<file path="src/rtl/bb_loop_filter.sv">
// Bang-bang PI loop filter: turns the 1-bit phase-detector decision stream into a
// saturating frequency control word, and tracks lock from the pattern of decisions.
module bb_loop_filter #(
    parameter int CTRL_WIDTH = 9,
    parameter int FRAC_BITS  = 4,
    parameter int KP_STEP    = 8,
    parameter int KI_STEP    = 2,
    parameter int CENTER     = 256,
    parameter int LOCK_COUNT = 16,
    parameter int UNLOCK_RUN = 8
) (
    input  logic                  fpga_clk_i,
    input  logic                  reset_i,
    input  logic                  enable_i,
    input  logic                  sample_i,
    input  logic                  pd_dir_i,
    output logic [CTRL_WIDTH-1:0] k_val_o,
    output logic                  k_valid_o,
    output logic                  locked_o,
    output logic                  sat_o
);

    localparam int INT_WIDTH = CTRL_WIDTH + FRAC_BITS;
    localparam int SUM_WIDTH = CTRL_WIDTH + 2;
    localparam int ALT_WIDTH = $clog2(LOCK_COUNT + 1);
    localparam int RUN_WIDTH = $clog2(UNLOCK_RUN + 1);

    localparam logic [0:0] ACQUIRE = 1'b0;
    localparam logic [0:0] TRACK   = 1'b1;

    localparam logic [INT_WIDTH-1:0] INTEG_MAX   = '1;
    localparam logic [INT_WIDTH-1:0] INTEG_RESET = INT_WIDTH'(CENTER << FRAC_BITS);
    localparam logic [INT_WIDTH-1:0] KI          = INT_WIDTH'(KI_STEP);
    localparam logic [SUM_WIDTH-1:0] KP          = SUM_WIDTH'(KP_STEP);
    localparam logic [ALT_WIDTH-1:0] ALT_MAX     = ALT_WIDTH'(LOCK_COUNT);
    localparam logic [RUN_WIDTH-1:0] RUN_MAX     = RUN_WIDTH'(UNLOCK_RUN);

    logic                  accept;
    logic [INT_WIDTH-1:0]  integ;
    logic [INT_WIDTH-1:0]  integ_nxt;
    logic [INT_WIDTH:0]    integ_up;
    logic                  integ_clip;
    logic                  integ_clip_q;
    logic                  dir_q;
    logic                  s1_valid;
    logic [SUM_WIDTH-1:0]  sum;
    logic [CTRL_WIDTH-1:0] k_nxt;
    logic                  out_clip;
    logic [0:0]            state;
    logic                  prev_valid;
    logic                  prev_dir;
    logic [ALT_WIDTH-1:0]  alt_cnt;
    logic [ALT_WIDTH-1:0]  alt_nxt;
    logic [RUN_WIDTH-1:0]  run_cnt;
    logic [RUN_WIDTH-1:0]  run_nxt;

    assign accept   = sample_i & enable_i & ~reset_i;
    assign integ_up = {1'b0, integ} + {1'b0, KI};
    assign locked_o = (state == TRACK);

    // Integral step with clamping at both rails; the clip flag rides along to stage 2.
    always_comb begin
        integ_nxt  = integ;
        integ_clip = 1'b0;
        if (pd_dir_i) begin
            if (integ_up[INT_WIDTH]) begin
                integ_nxt  = INTEG_MAX;
                integ_clip = 1'b1;
            end else begin
                integ_nxt = integ_up[INT_WIDTH-1:0];
            end
        end else if (integ < KI) begin
            integ_nxt  = '0;
            integ_clip = 1'b1;
        end else begin
            integ_nxt = integ - KI;
        end
    end

    // Two guard bits expose both underflow (sign) and overflow of the P+I sum.
    always_comb begin
        sum      = dir_q ? {2'b00, integ[INT_WIDTH-1:FRAC_BITS]} + KP
                         : {2'b00, integ[INT_WIDTH-1:FRAC_BITS]} - KP;
        k_nxt    = sum[CTRL_WIDTH-1:0];
        out_clip = 1'b0;
        if (sum[SUM_WIDTH-1]) begin
            k_nxt    = '0;
            out_clip = 1'b1;
        end else if (sum[CTRL_WIDTH]) begin
            k_nxt    = '1;
            out_clip = 1'b1;
        end
    end

    always_comb begin
        alt_nxt = alt_cnt;
        run_nxt = run_cnt;
        if (dir_q != prev_dir) begin
            alt_nxt = (alt_cnt == ALT_MAX) ? alt_cnt : alt_cnt + 1'b1;
            run_nxt = RUN_WIDTH'(1);
        end else begin
            run_nxt = (run_cnt == RUN_MAX) ? run_cnt : run_cnt + 1'b1;
            alt_nxt = '0;
        end
    end

    always_ff @(posedge fpga_clk_i) begin
        if (reset_i) begin
            integ        <= INTEG_RESET;
            integ_clip_q <= 1'b0;
            dir_q        <= 1'b0;
            s1_valid     <= 1'b0;
            k_val_o      <= CTRL_WIDTH'(CENTER);
            k_valid_o    <= 1'b0;
            sat_o        <= 1'b0;
            state        <= ACQUIRE;
            prev_valid   <= 1'b0;
            prev_dir     <= 1'b0;
            alt_cnt      <= '0;
            run_cnt      <= '0;
        end else begin
            s1_valid  <= accept;
            k_valid_o <= s1_valid;
            if (accept) begin
                integ        <= integ_nxt;
                integ_clip_q <= integ_clip;
                dir_q        <= pd_dir_i;
            end
            if (s1_valid) begin
                k_val_o <= k_nxt;
                sat_o   <= integ_clip_q | out_clip;
            end
            // Disabling drops lock history; an in-flight update still lands on k_val_o.
            if (!enable_i) begin
                state      <= ACQUIRE;
                prev_valid <= 1'b0;
                alt_cnt    <= '0;
                run_cnt    <= '0;
            end else if (s1_valid) begin
                prev_valid <= 1'b1;
                prev_dir   <= dir_q;
                if (prev_valid) begin
                    alt_cnt <= alt_nxt;
                    run_cnt <= run_nxt;
                    if (state == ACQUIRE && alt_nxt == ALT_MAX) begin
                        state <= TRACK;
                    end else if (state == TRACK && run_nxt == RUN_MAX) begin
                        state <= ACQUIRE;
                    end
                end
            end
        end
    end

endmodule

</file>
<file path="config.mk">
export PLATFORM = asap7
export DESIGN_NAME = bb_loop_filter
export DESIGN_NICKNAME = d
export VERILOG_FILES = /design/src/rtl/bb_loop_filter.sv
export SDC_FILE = /design/constraint.sdc
export NUM_CORES = 1
export LEC_CHECK = 0
export ABC_AREA = 0
export BUFFER_PORTS_ARGS = -buffer_cell BUFx2_ASAP7_75t_R
export CAP_MARGIN = 20
export CORE_MARGIN = 0.75
export CORE_UTILIZATION = 52
export CORNER = BC
export CTS_BUF_LIST = BUFx16f_ASAP7_75t_R
export CTS_CLUSTER_SIZE = 30
export DETAILED_ROUTE_END_ITERATION = 12
export PLACE_DENSITY = 0.73
export SYNTH_ARGS = -nofsm -noshare
export SYNTH_HDL_FRONTEND = slang
export SYNTH_SLANG_ARGS = --single-unit
</file>
<file path="constraint.sdc">
# times in ps, capacitances in fF
create_clock -name fpga_clk_i -period 200 [get_ports fpga_clk_i]
set_input_delay 10 -clock fpga_clk_i [delete_from_list [all_inputs] [get_ports fpga_clk_i]]
set_output_delay 10 -clock fpga_clk_i [all_outputs]
set_load 0.5 [all_outputs]
</file>
==> results of run 1 <==
[repair_timing]
item / CTS / global route
resized for setup: 0 / 1
setup buffers: 0 / 0
endpoints found under the hold margin: 2 / 0
hold buffers: 2 / 0
setup endpoints to repair: 0 / 1
[Yosys cell counts, types with 2 or more instances]
master	count
BUFx3	2
OR5x1	2
OA211x2	10
AND2x2	12
INVx1	40
AOI21x1	9
NOR2x1	22
OR4x1	6
AND3x1	13
AO221x1	4
BUFx6f	3
BUFx2	16
XOR2x2	3
OR3x1	12
AO32x1	5
AO21x1	26
OR2x2	4
OA21x2	23
XNOR2x2	10
NAND2x1	10
DFFHQNx1	38
AOI22x1	2
OAI21x1	14
AND5x1	4
AND4x1	6
[critical path: cells and delay by family (launching register included)]
family	cells	cell delay (ps)
and+or+nand+nor	3	90
DFF	1	37
buffers and inverters	2	40
AOI/OAI and AO/OA	1	16
[layout make-up]
| type | count | area, µm² |
|---|---|---|
| Clock buffer | 5 | 1.60 |
| Clock inverter | 1 | 0.0583 |
| Fill cell | 355 | 25.6 |
| Inverter | 40 | 1.75 |
| Multi-Input combinational cell | 206 | 21.9 |
| Sequential cell | 38 | 11.1 |
| Tap cell | 60 | 1.75 |
| Timing Repair Buffer | 44 | 3.65 |
[layout by cell type, fill, tap and decap left out, types with 4 or more instances in the layout]
master and count:
AND2x2 12, AND3x1 13, AND4x1 6, AO21x1 26, AO221x1 4, AO32x1 5
AOI21x1 9, BUFx16f 5, BUFx2 18, BUFx3 25, DFFHQNx1 38, INVx1 40
NAND2x1 10, NOR2x1 22, OA211x2 10, OA21x2 23, OAI21x1 14, OR2x2 4
OR3x1 12, OR4x1 6, XNOR2x2 10
[flip-flops by register name (all words and copies together), names as in the netlist]
| register | flops |
|---|---|
| integ | 12 |
| k_val_o | 9 |
| alt_cnt | 5 |
| run_cnt | 4 |
| dir_q | 1 |
| integ_clip_q | 1 |
| k_valid_o | 1 |
| locked_o | 1 |
| prev_dir | 1 |
| prev_valid | 1 |
| s1_valid | 1 |
| sat_o | 1 |
[worst min-delay path by stage]
stage              from       end  slack (ps)  cells after the start
2_1_floorplan  sample_i  integ[1]          15                      1
3_5_place_dp    reset_i  integ[8]          25                      2
6_report        reset_i  integ[8]           5                      3
4_1_cts         reset_i  integ[8]           4                      3
5_1_grt         reset_i  integ[8]           5                      3
3_3_place_gp    reset_i  integ[8]          25                      2
[metal layers]
metal	global-route usage, %	vias to the layer above	share of wire, %
M2	20.7	1437	41
M3	17.7	131	49
M4	1.96	15	7.9
M6	0	0	0
M1	-	1116	-
M5	2.18	0	1.5
M7	0	-	0
[through the flow]
| step | cells | util [%] | area, µm² | setup slack (ps) |
|---|---|---|---|---|
| detailed placement | 386 | 59.1 | 39.8 | 3.46 |
| global placement | 386 | 59.1 | 39.8 | 5.85 |
| floorplan | 305 | - | 36.3 | -8.63 |
| CTS | 394 | 61.8 | 41.6 | 5.52 |
| finish | 394 | 62.0 | 41.8 | 6.07 |
| global route | 394 | 62.0 | 41.8 | 2.65 |
[where the power goes]
part / internal (mW) / switching [mW] / leakage (nW) / total (mW)
registers: 0.304 / 0.00847 / 6.16 / 0.313
logic: 0.0804 / 0.0753 / 20.7 / 0.156
clock network: 0.229 / 0.114 / 1.66 / 0.343
[cell families after synthesis]
family,count (synthesis),synth area share (%)
xor gates and xnor gates,13,5.74
and+or+nand+nor,96,24.8
DFF,38,30.5
buffers and inverters,61,9.71
AOI/OAI and AO/OA,97,29.3
==> flow_metrics.env, run 1 <==
export IMPL_drc=0
export IMPL_core_um2=67.4
export IMPL_max_cap_violations=0
export IMPL_cp_end_kind="flop"
export IMPL_setup_worst_path_class="reg2reg"
export IMPL_worstPathRequired_ps=222
export IMPL_wl_per_cell_um=1.73
export IMPL_wl_m2_um=281
export IMPL_netlist_area_leader_share_pct=30.5
export IMPL_n_antenna_cell=0
export IMPL_wl_m4_um=54
export IMPL_hold_class="in2reg"
export IMPL_clkTransAtPathRegs_ps=8
export IMPL_core_rowCount=30
export IMPL_area_growth_pct=15.0
export IMPL_whs_ps=5.05
export IMPL_max_clock_path_buffers=2
export IMPL_worstPathCellList="BUFx3 -> AND4x1 -> BUFx3 -> AND3x1 -> AND5x1 -> OA21x2"
export IMPL_layout_drive_gt1_share_pct=35.6
export IMPL_period_share_pct=97.0
export IMPL_r2r_start="integ[3]"
export IMPL_powerDensity_nw_per_um2=19400
export IMPL_hpwl_um=522
export IMPL_yosys_most_used_dff="DFFHQNx1"
export IMPL_worstPathMaxFanout=6
export IMPL_grt_pass1_wl_um=1100
export IMPL_ys_seq_area_share_pct=30.5
export IMPL_skew_ps=1.95
export IMPL_max_freq_mhz=5160
export IMPL_grt_overflow_total=0
export IMPL_port_buffers=16
export IMPL_synth_seq_cells=38
export IMPL_drt_wl_total_um=680
export IMPL_place_congestion=0.568
export IMPL_die_x_um=9.86
export IMPL_yosys_warnings=1
export IMPL_critPathMostFrequentCell="BUFx3"
export IMPL_rsz0062_at_grt="no"
export IMPL_r2r_slack_ps=6
export IMPL_timing_rr_end="integ[10]"
export IMPL_cpPeakStageDelay_ps=37
export IMPL_slew_headroom_pct=83.3
export IMPL_finalSetupViolations=0
export IMPL_ant_nets=0
export IMPL_p_leak_nw=28.6
export IMPL_via_per_inst=6.85
export IMPL_synth_area_leader_cell="DFFHQNx1"
export IMPL_cts_tree="built"
export IMPL_critPathArrivalTime_ps=216
export IMPL_endpoint="integ[10]"
export IMPL_ys_types=34
export IMPL_ioPinCount=17
export IMPL_fin_nets=340
export IMPL_cts_sinks=38
export IMPL_vias=2699
export IMPL_cp_start_kind="flop"
export IMPL_dr_wl_m3_um=333
export IMPL_die_area_um2=97.2
export IMPL_critPathSlowestCell="DFFHQNx1"
export IMPL_reg2regPathDepth=6
export IMPL_power_total_mw=0.811
export IMPL_syn_area_um2=36.3
export IMPL_drtIter0Drc=60
export IMPL_clk_latency_ps=31
export IMPL_worst_slew_pin_slew_ps=53.4
export IMPL_final_setup_tns_ps=0
export IMPL_min_period_ps=194
export IMPL_grt_usage_pct=8.81
export IMPL_synth_area_leaders="DFFHQNx1, OA21x2, AO21x1, NOR2x1, INVx1"
export IMPL_synth_cells=305
export IMPL_drtPass1Iterations=4
export IMPL_drv_slew=0
export IMPL_critPathLaunch="integ[3]"
export IMPL_avgSynthCellArea_um2=0.119
export IMPL_grt_max_degree=16
export IMPL_grt_pass1_vias=2438
export IMPL_cts_made_buffers=5
export IMPL_syn_nets=310
export IMPL_vdd_drop_max_mv=6.40
export IMPL_htree_levels=2
export IMPL_status="finished clean"
export IMPL_final_hold_violation_count=0
export IMPL_root_buffer="BUFx16f"
export IMPL_start_util_pct=53.9
export IMPL_ys_async_sr_fraction_pct=0
export IMPL_die_h_um=9.86
No activity file was read; power rests on OpenSTA's default activity.
==> run 2: changes to the inputs <==
--- a/config.mk
+++ b/config.mk
@@ -15,6 +15,9 @@
 export CTS_CLUSTER_SIZE = 30
 export DETAILED_ROUTE_END_ITERATION = 12
 export PLACE_DENSITY = 0.73
+export RECOVER_POWER = 50
+export REMOVE_ABC_BUFFERS = 1
+export SLEW_MARGIN = 30
 export SYNTH_ARGS = -nofsm -noshare
 export SYNTH_HDL_FRONTEND = slang
 export SYNTH_SLANG_ARGS = --single-unit
==> run 2 against run 1 <==
Against the previous run:
- maximum frequency shrank 0.28%
- sequential cell count stayed put
- hold slack gained 2.0 ps
- count of clock-buffer cells in the layout is 1 higher
- core utilization grew 1.4 points
- largest power group unchanged
- largest cell class unchanged
- clock power grew 18%
- register-to-register slack about the same
- critical path type unchanged
==> flow_metrics.env, run 2 (synthesized netlist as in run 1, its figures left out) <==
export IMPL_setup_worst_path_class="reg2reg"
export IMPL_cpPeakStageDelay_ps=44
export IMPL_fin_nets=346
export IMPL_max_freq_mhz=5140
export IMPL_slew_headroom_pct=75.5
export IMPL_area_growth_pct=17.5
export IMPL_cts_tree="built"
export IMPL_rsz0062_at_grt="yes"
export IMPL_p_leak_nw=30.0
export IMPL_drc=0
export IMPL_drtPass1Iterations=2
export IMPL_via_per_inst=7.03
export IMPL_root_buffer="BUFx16f"
export IMPL_grt_usage_pct=8.69
export IMPL_n_antenna_cell=0
export IMPL_top_regs="integ (12), k_val_o (9), alt_cnt (5)"
export IMPL_place_area_um2=39.9
export IMPL_cts_sinks=38
export IMPL_critPathSlowestCell="OR5x2"
export IMPL_cts_made_buffers=5
export IMPL_dr_wl_m3_um=328
export IMPL_final_common_cell="INVx1"
export IMPL_final_hold_violation_count=0
export IMPL_skew_ps=1.58
export IMPL_cp_end_kind="flop"
export IMPL_whs_ps=7.04
export IMPL_grt_overflow_total=0
export IMPL_power_total_mw=0.869
export IMPL_layout_drive_gt1_share_pct=37.4
export IMPL_fin_area_um2=42.7
export IMPL_grt_pass1_wl_um=1120
export IMPL_multiInputGateArea_um2=21.9
export IMPL_clkTransAtPathRegs_ps=8
export IMPL_core_um2=67.4
export IMPL_hpwl_um=500
export IMPL_htree_levels=2
export IMPL_place_ws_ps=-3.89
export IMPL_port_buffers=16
export IMPL_powerDensity_nw_per_um2=20400
export IMPL_drv_slew=0
export IMPL_die_area_um2=97.2
export IMPL_dp_cells=388
export IMPL_max_cap_violations=0
export IMPL_die_x_um=9.86
export IMPL_nFillCells=361
export IMPL_status="finished clean"
export IMPL_wl_per_cell_um=1.67
export IMPL_fin_cells=402
export IMPL_regArea_um2=11.1
export IMPL_grt_pass1_vias=2570
export IMPL_hold_class="in2reg"
export IMPL_worstPathMaxFanout=3
export IMPL_die_h_um=9.86
export IMPL_final_setup_tns_ps=0
export IMPL_place_congestion=0.583
export IMPL_ant_nets=0
export IMPL_wl_m4_um=61
export IMPL_core_rowCount=30
export IMPL_critPathArrivalTime_ps=214
export IMPL_finish_utilization_pct=63.4
export IMPL_cp_start_kind="flop"
export IMPL_vias=2828
export IMPL_final_cell_mix="INVx1, DFFHQNx1, BUFx3"
export IMPL_drt_wl_total_um=673
export IMPL_wl_m2_um=271
export IMPL_worstPathRequired_ps=220
export IMPL_drtIter0Drc=67
export IMPL_regMostFlops="integ"
export IMPL_finalSetupViolations=0
export IMPL_largest_register_ffs=12
export IMPL_setup_ws_ps=5.52
export IMPL_vdd_drop_max_mv=6.54
export IMPL_ioPinCount=17
export IMPL_period_share_pct=97.2
export IMPL_max_clock_path_buffers=2
export IMPL_clk_latency_ps=31
export IMPL_worst_slew_pin_slew_ps=78.5
export IMPL_grt_max_degree=16
export IMPL_start_util_pct=53.9
export IMPL_min_period_ps=194
export IMPL_worstPathCellList="OR5x2 -> BUFx6f -> BUFx4f -> OR3x1 -> OA21x2 -> AO21x1 -> AOI21x1"
## run 2: metal layers
metal | up-vias | part of all wire (%) | global-route usage [%]
M7 | - | 0 | 0
M6 | 0 | 0 | 0
M5 | 0 | 1.8 | 1.83
M4 | 15 | 9.1 | 2.29
M3 | 163 | 49 | 17.1
M2 | 1520 | 40 | 20.8
M1 | 1130 | - | -
## run 2: area by class of cell
| type | instances | share of cell area [%] |
|---|---|---|
| multi-input combinational | 206 | 51.3 |
| sequential | 38 | 26.0 |
| timing repair buffer | 50 | 9.77 |
| clock buffer | 6 | 4.51 |
| inverter | 40 | 4.10 |
| tap | 60 | 4.10 |
| clock inverter | 2 | 0.273 |
## run 2: power breakdown
part	internal (mW)	switching, mW
sequential	0.304	0.00891
combinational	0.0791	0.0738
clock	0.275	0.129
total	0.658	0.211
## run 2: worst paths after layout
| kind | slack, ps | to | cells past startpoint | from |
|---|---|---|---|---|
| worst max-delay path | 6 | integ[8] | 7 | integ[1] |
| worst min-delay path | 7 | dir_q | 3 | reset_i |
| worst max register to register | 6 | integ[8] | 7 | integ[1] |
| worst min register to register | 38 | prev_valid | 1 | prev_valid |
## run 2: worst max-delay path, delay by kind of cell (launching register included)
kind | cells | cell delay [ps]
AOI/OAI and AO/OA | 3 | 45
buffers and inverters | 2 | 28
and+or+nand+nor | 2 | 67
DFF | 1 | 40
## run 2: timing repair
| item | in CTS | in global routing |
|---|---|---|
| hold buffers | 2 | 0 |
| setup buffers | 0 | 4 |
| resized for setup | 1 | 4 |
| pin swaps | 0 | 6 |
| endpoints found under the hold margin | 2 | 0 |
| setup endpoints to repair | 6 | 6 |
==> run 3: changes to the inputs <==
==> constraint.sdc (replaced) <==
# times in ps, capacitances in fF
create_clock -name fpga_clk_i -period 170 [get_ports fpga_clk_i]
set_input_delay 8.5 -clock fpga_clk_i [delete_from_list [all_inputs] [get_ports fpga_clk_i]]
set_output_delay 8.5 -clock fpga_clk_i [all_outputs]
set_load 0.5 [all_outputs]
==> run 3 against run 2 <==
Against the previous run:
- count of clock-buffer cells in the layout fell by 1
- largest cell class unchanged
- via count grew 0.78%
- the flow now finishes with violations (setup timing)
- sequential share of layout area down 1.2 points
- clock skew grew 0.48 ps
==> flow_metrics.env, run 3 (synthesized netlist as in run 1, its figures left out) <==
export IMPL_fin_nets=362
export IMPL_root_buffer="BUFx16f"
export IMPL_htree_levels=2
export IMPL_cp_end_kind="flop"
export IMPL_place_ws_ps=-23.4
export IMPL_vias=2850
export IMPL_port_buffers=16
export IMPL_ant_nets=0
export IMPL_drtIter0Drc=89
export IMPL_critPathArrivalTime_ps=209
export IMPL_cp_start_kind="flop"
export IMPL_slew_headroom_pct=82.5
export IMPL_cts_made_buffers=5
export IMPL_start_util_pct=53.9
export IMPL_drc=0
export IMPL_regMostFlops="integ"
export IMPL_place_congestion=0.570
export IMPL_violations="setup timing"
export IMPL_final_cell_mix="INVx1, DFFHQNx1, BUFx3"
export IMPL_drt_wl_total_um=682
export IMPL_grt_pass1_wl_um=1160
export IMPL_fin_area_um2=44.6
export IMPL_setup_worst_path_class="reg2reg"
export IMPL_layout_drive_gt1_share_pct=41.6
export IMPL_die_x_um=9.86
export IMPL_n_antenna_cell=0
export IMPL_setup_ws_ps=-16.8
export IMPL_grt_pass1_vias=2540
export IMPL_via_per_inst=6.82
export IMPL_final_hold_violation_count=0
export IMPL_area_growth_pct=22.9
export IMPL_hold_class="in2reg"
export IMPL_finalSetupViolations=19
export IMPL_grt_max_degree=16
export IMPL_core_rowCount=30
export IMPL_grt_usage_pct=9.10
export IMPL_die_area_um2=97.2
export IMPL_powerDensity_nw_per_um2=22200
export IMPL_nFillCells=369
export IMPL_clkTransAtPathRegs_ps=8
export IMPL_core_um2=67.4
export IMPL_max_clock_path_buffers=2
export IMPL_worstPathRequired_ps=193
export IMPL_ioPinCount=17
export IMPL_final_common_cell="INVx1"
export IMPL_max_cap_violations=0
export IMPL_rsz0062_at_grt="yes"
export IMPL_final_setup_tns_ps=-187
export IMPL_die_h_um=9.86
export IMPL_max_freq_mhz=5350
export IMPL_worst_slew_pin_slew_ps=56.0
export IMPL_drv_slew=0
export IMPL_worstPathMaxFanout=5
export IMPL_vdd_drop_max_mv=7.84
export IMPL_hpwl_um=514
export IMPL_period_share_pct=110
export IMPL_cts_sinks=38
export IMPL_largest_register_ffs=12
export IMPL_skew_ps=2.07
export IMPL_cts_tree="built"
export IMPL_top_regs="integ (12), k_val_o (9), alt_cnt (5)"
export IMPL_drtPass1Iterations=4
export IMPL_clk_latency_ps=32
export IMPL_wl_per_cell_um=1.63
export IMPL_grt_overflow_total=0
export IMPL_p_leak_nw=32.6
export IMPL_status="complete, but fails checks"
export IMPL_place_area_um2=41.3
export IMPL_min_period_ps=187
==> run 3: cell types whose count changed in the layout (fill, tap and decap cells not counted), moves of 3 or more <==
| cell | previous run | this run |
|---|---|---|
| BUFx6f | 1 | 8 |
| BUFx3 | 28 | 37 |
| NOR2x2 | 0 | 3 |
| NOR2x1 | 22 | 19 |
==> run 3: final timing paths <==
check                  start    endpoint  slack, ps  cells after the start
setup / recovery    integ[8]   integ[11]        -17                      5
hold / removal       reset_i       dir_q          5                      3
setup reg to reg    integ[8]   integ[11]        -17                      5
hold reg to reg   prev_valid  prev_valid         38                      1
==> run 3: repair_timing <==
item	CTS	global route
pin swaps	17	17
setup buffers	6	2
hold buffers	2	0
hold endpoints to repair	2	0
setup endpoints to repair	21	21
resized for setup	13	3
==> run 3: final cells by class <==
type	instances	area, µm²	area share (%)
flip-flops and latches	38	11.1	24.8
clock inverters	3	0.190	0.425
well taps	60	1.75	3.92
clock buffers	5	1.60	3.59
repair buffers	66	5.93	13.3
multi-input cells	206	22.3	50.0
inverters	40	1.75	3.92
==> run 3: power by group <==
part	switching, mW	total (mW)	internal (mW)
sequential	0.0100	0.367	0.357
clock	0.145	0.419	0.274
combinational	0.0928	0.203	0.110
==> run 3: stage by stage <==
stage | hold slack (ps) | power [mW] | std cells | util [%]
3_3_place_gp | 25.6 | 0.563 | 402 | 61.3
3_5_place_dp | 26.1 | 0.565 | 402 | 61.3
4_1_cts | 4.00 | 0.992 | 417 | 65.9
2_1_floorplan | 3.23 | 0.510 | 284 | -
5_1_grt | 3.88 | 1.02 | 418 | 66.3
6_report | 5.03 | 0.989 | 418 | 66.3
==> run 3: critical path, stage by stage, from the launching register on <==
cell	delay (ps)
DFFHQNx1	46
OR3x2	34
OR4x2	39
OA211x2	30
OAI21x1	8
OA211x2	20
==> run 3: layer usage <==
metal	vias up	part of all wire [%]	wire length, µm	track usage (%)
M3	159	50	338	18.3
M5	0	1.3	9	1.87
M1	1162	-	-	-
M4	11	9.8	67	2.29
M6	0	0	0	0
M2	1518	39	266	21.5
M7	-	0	0	0
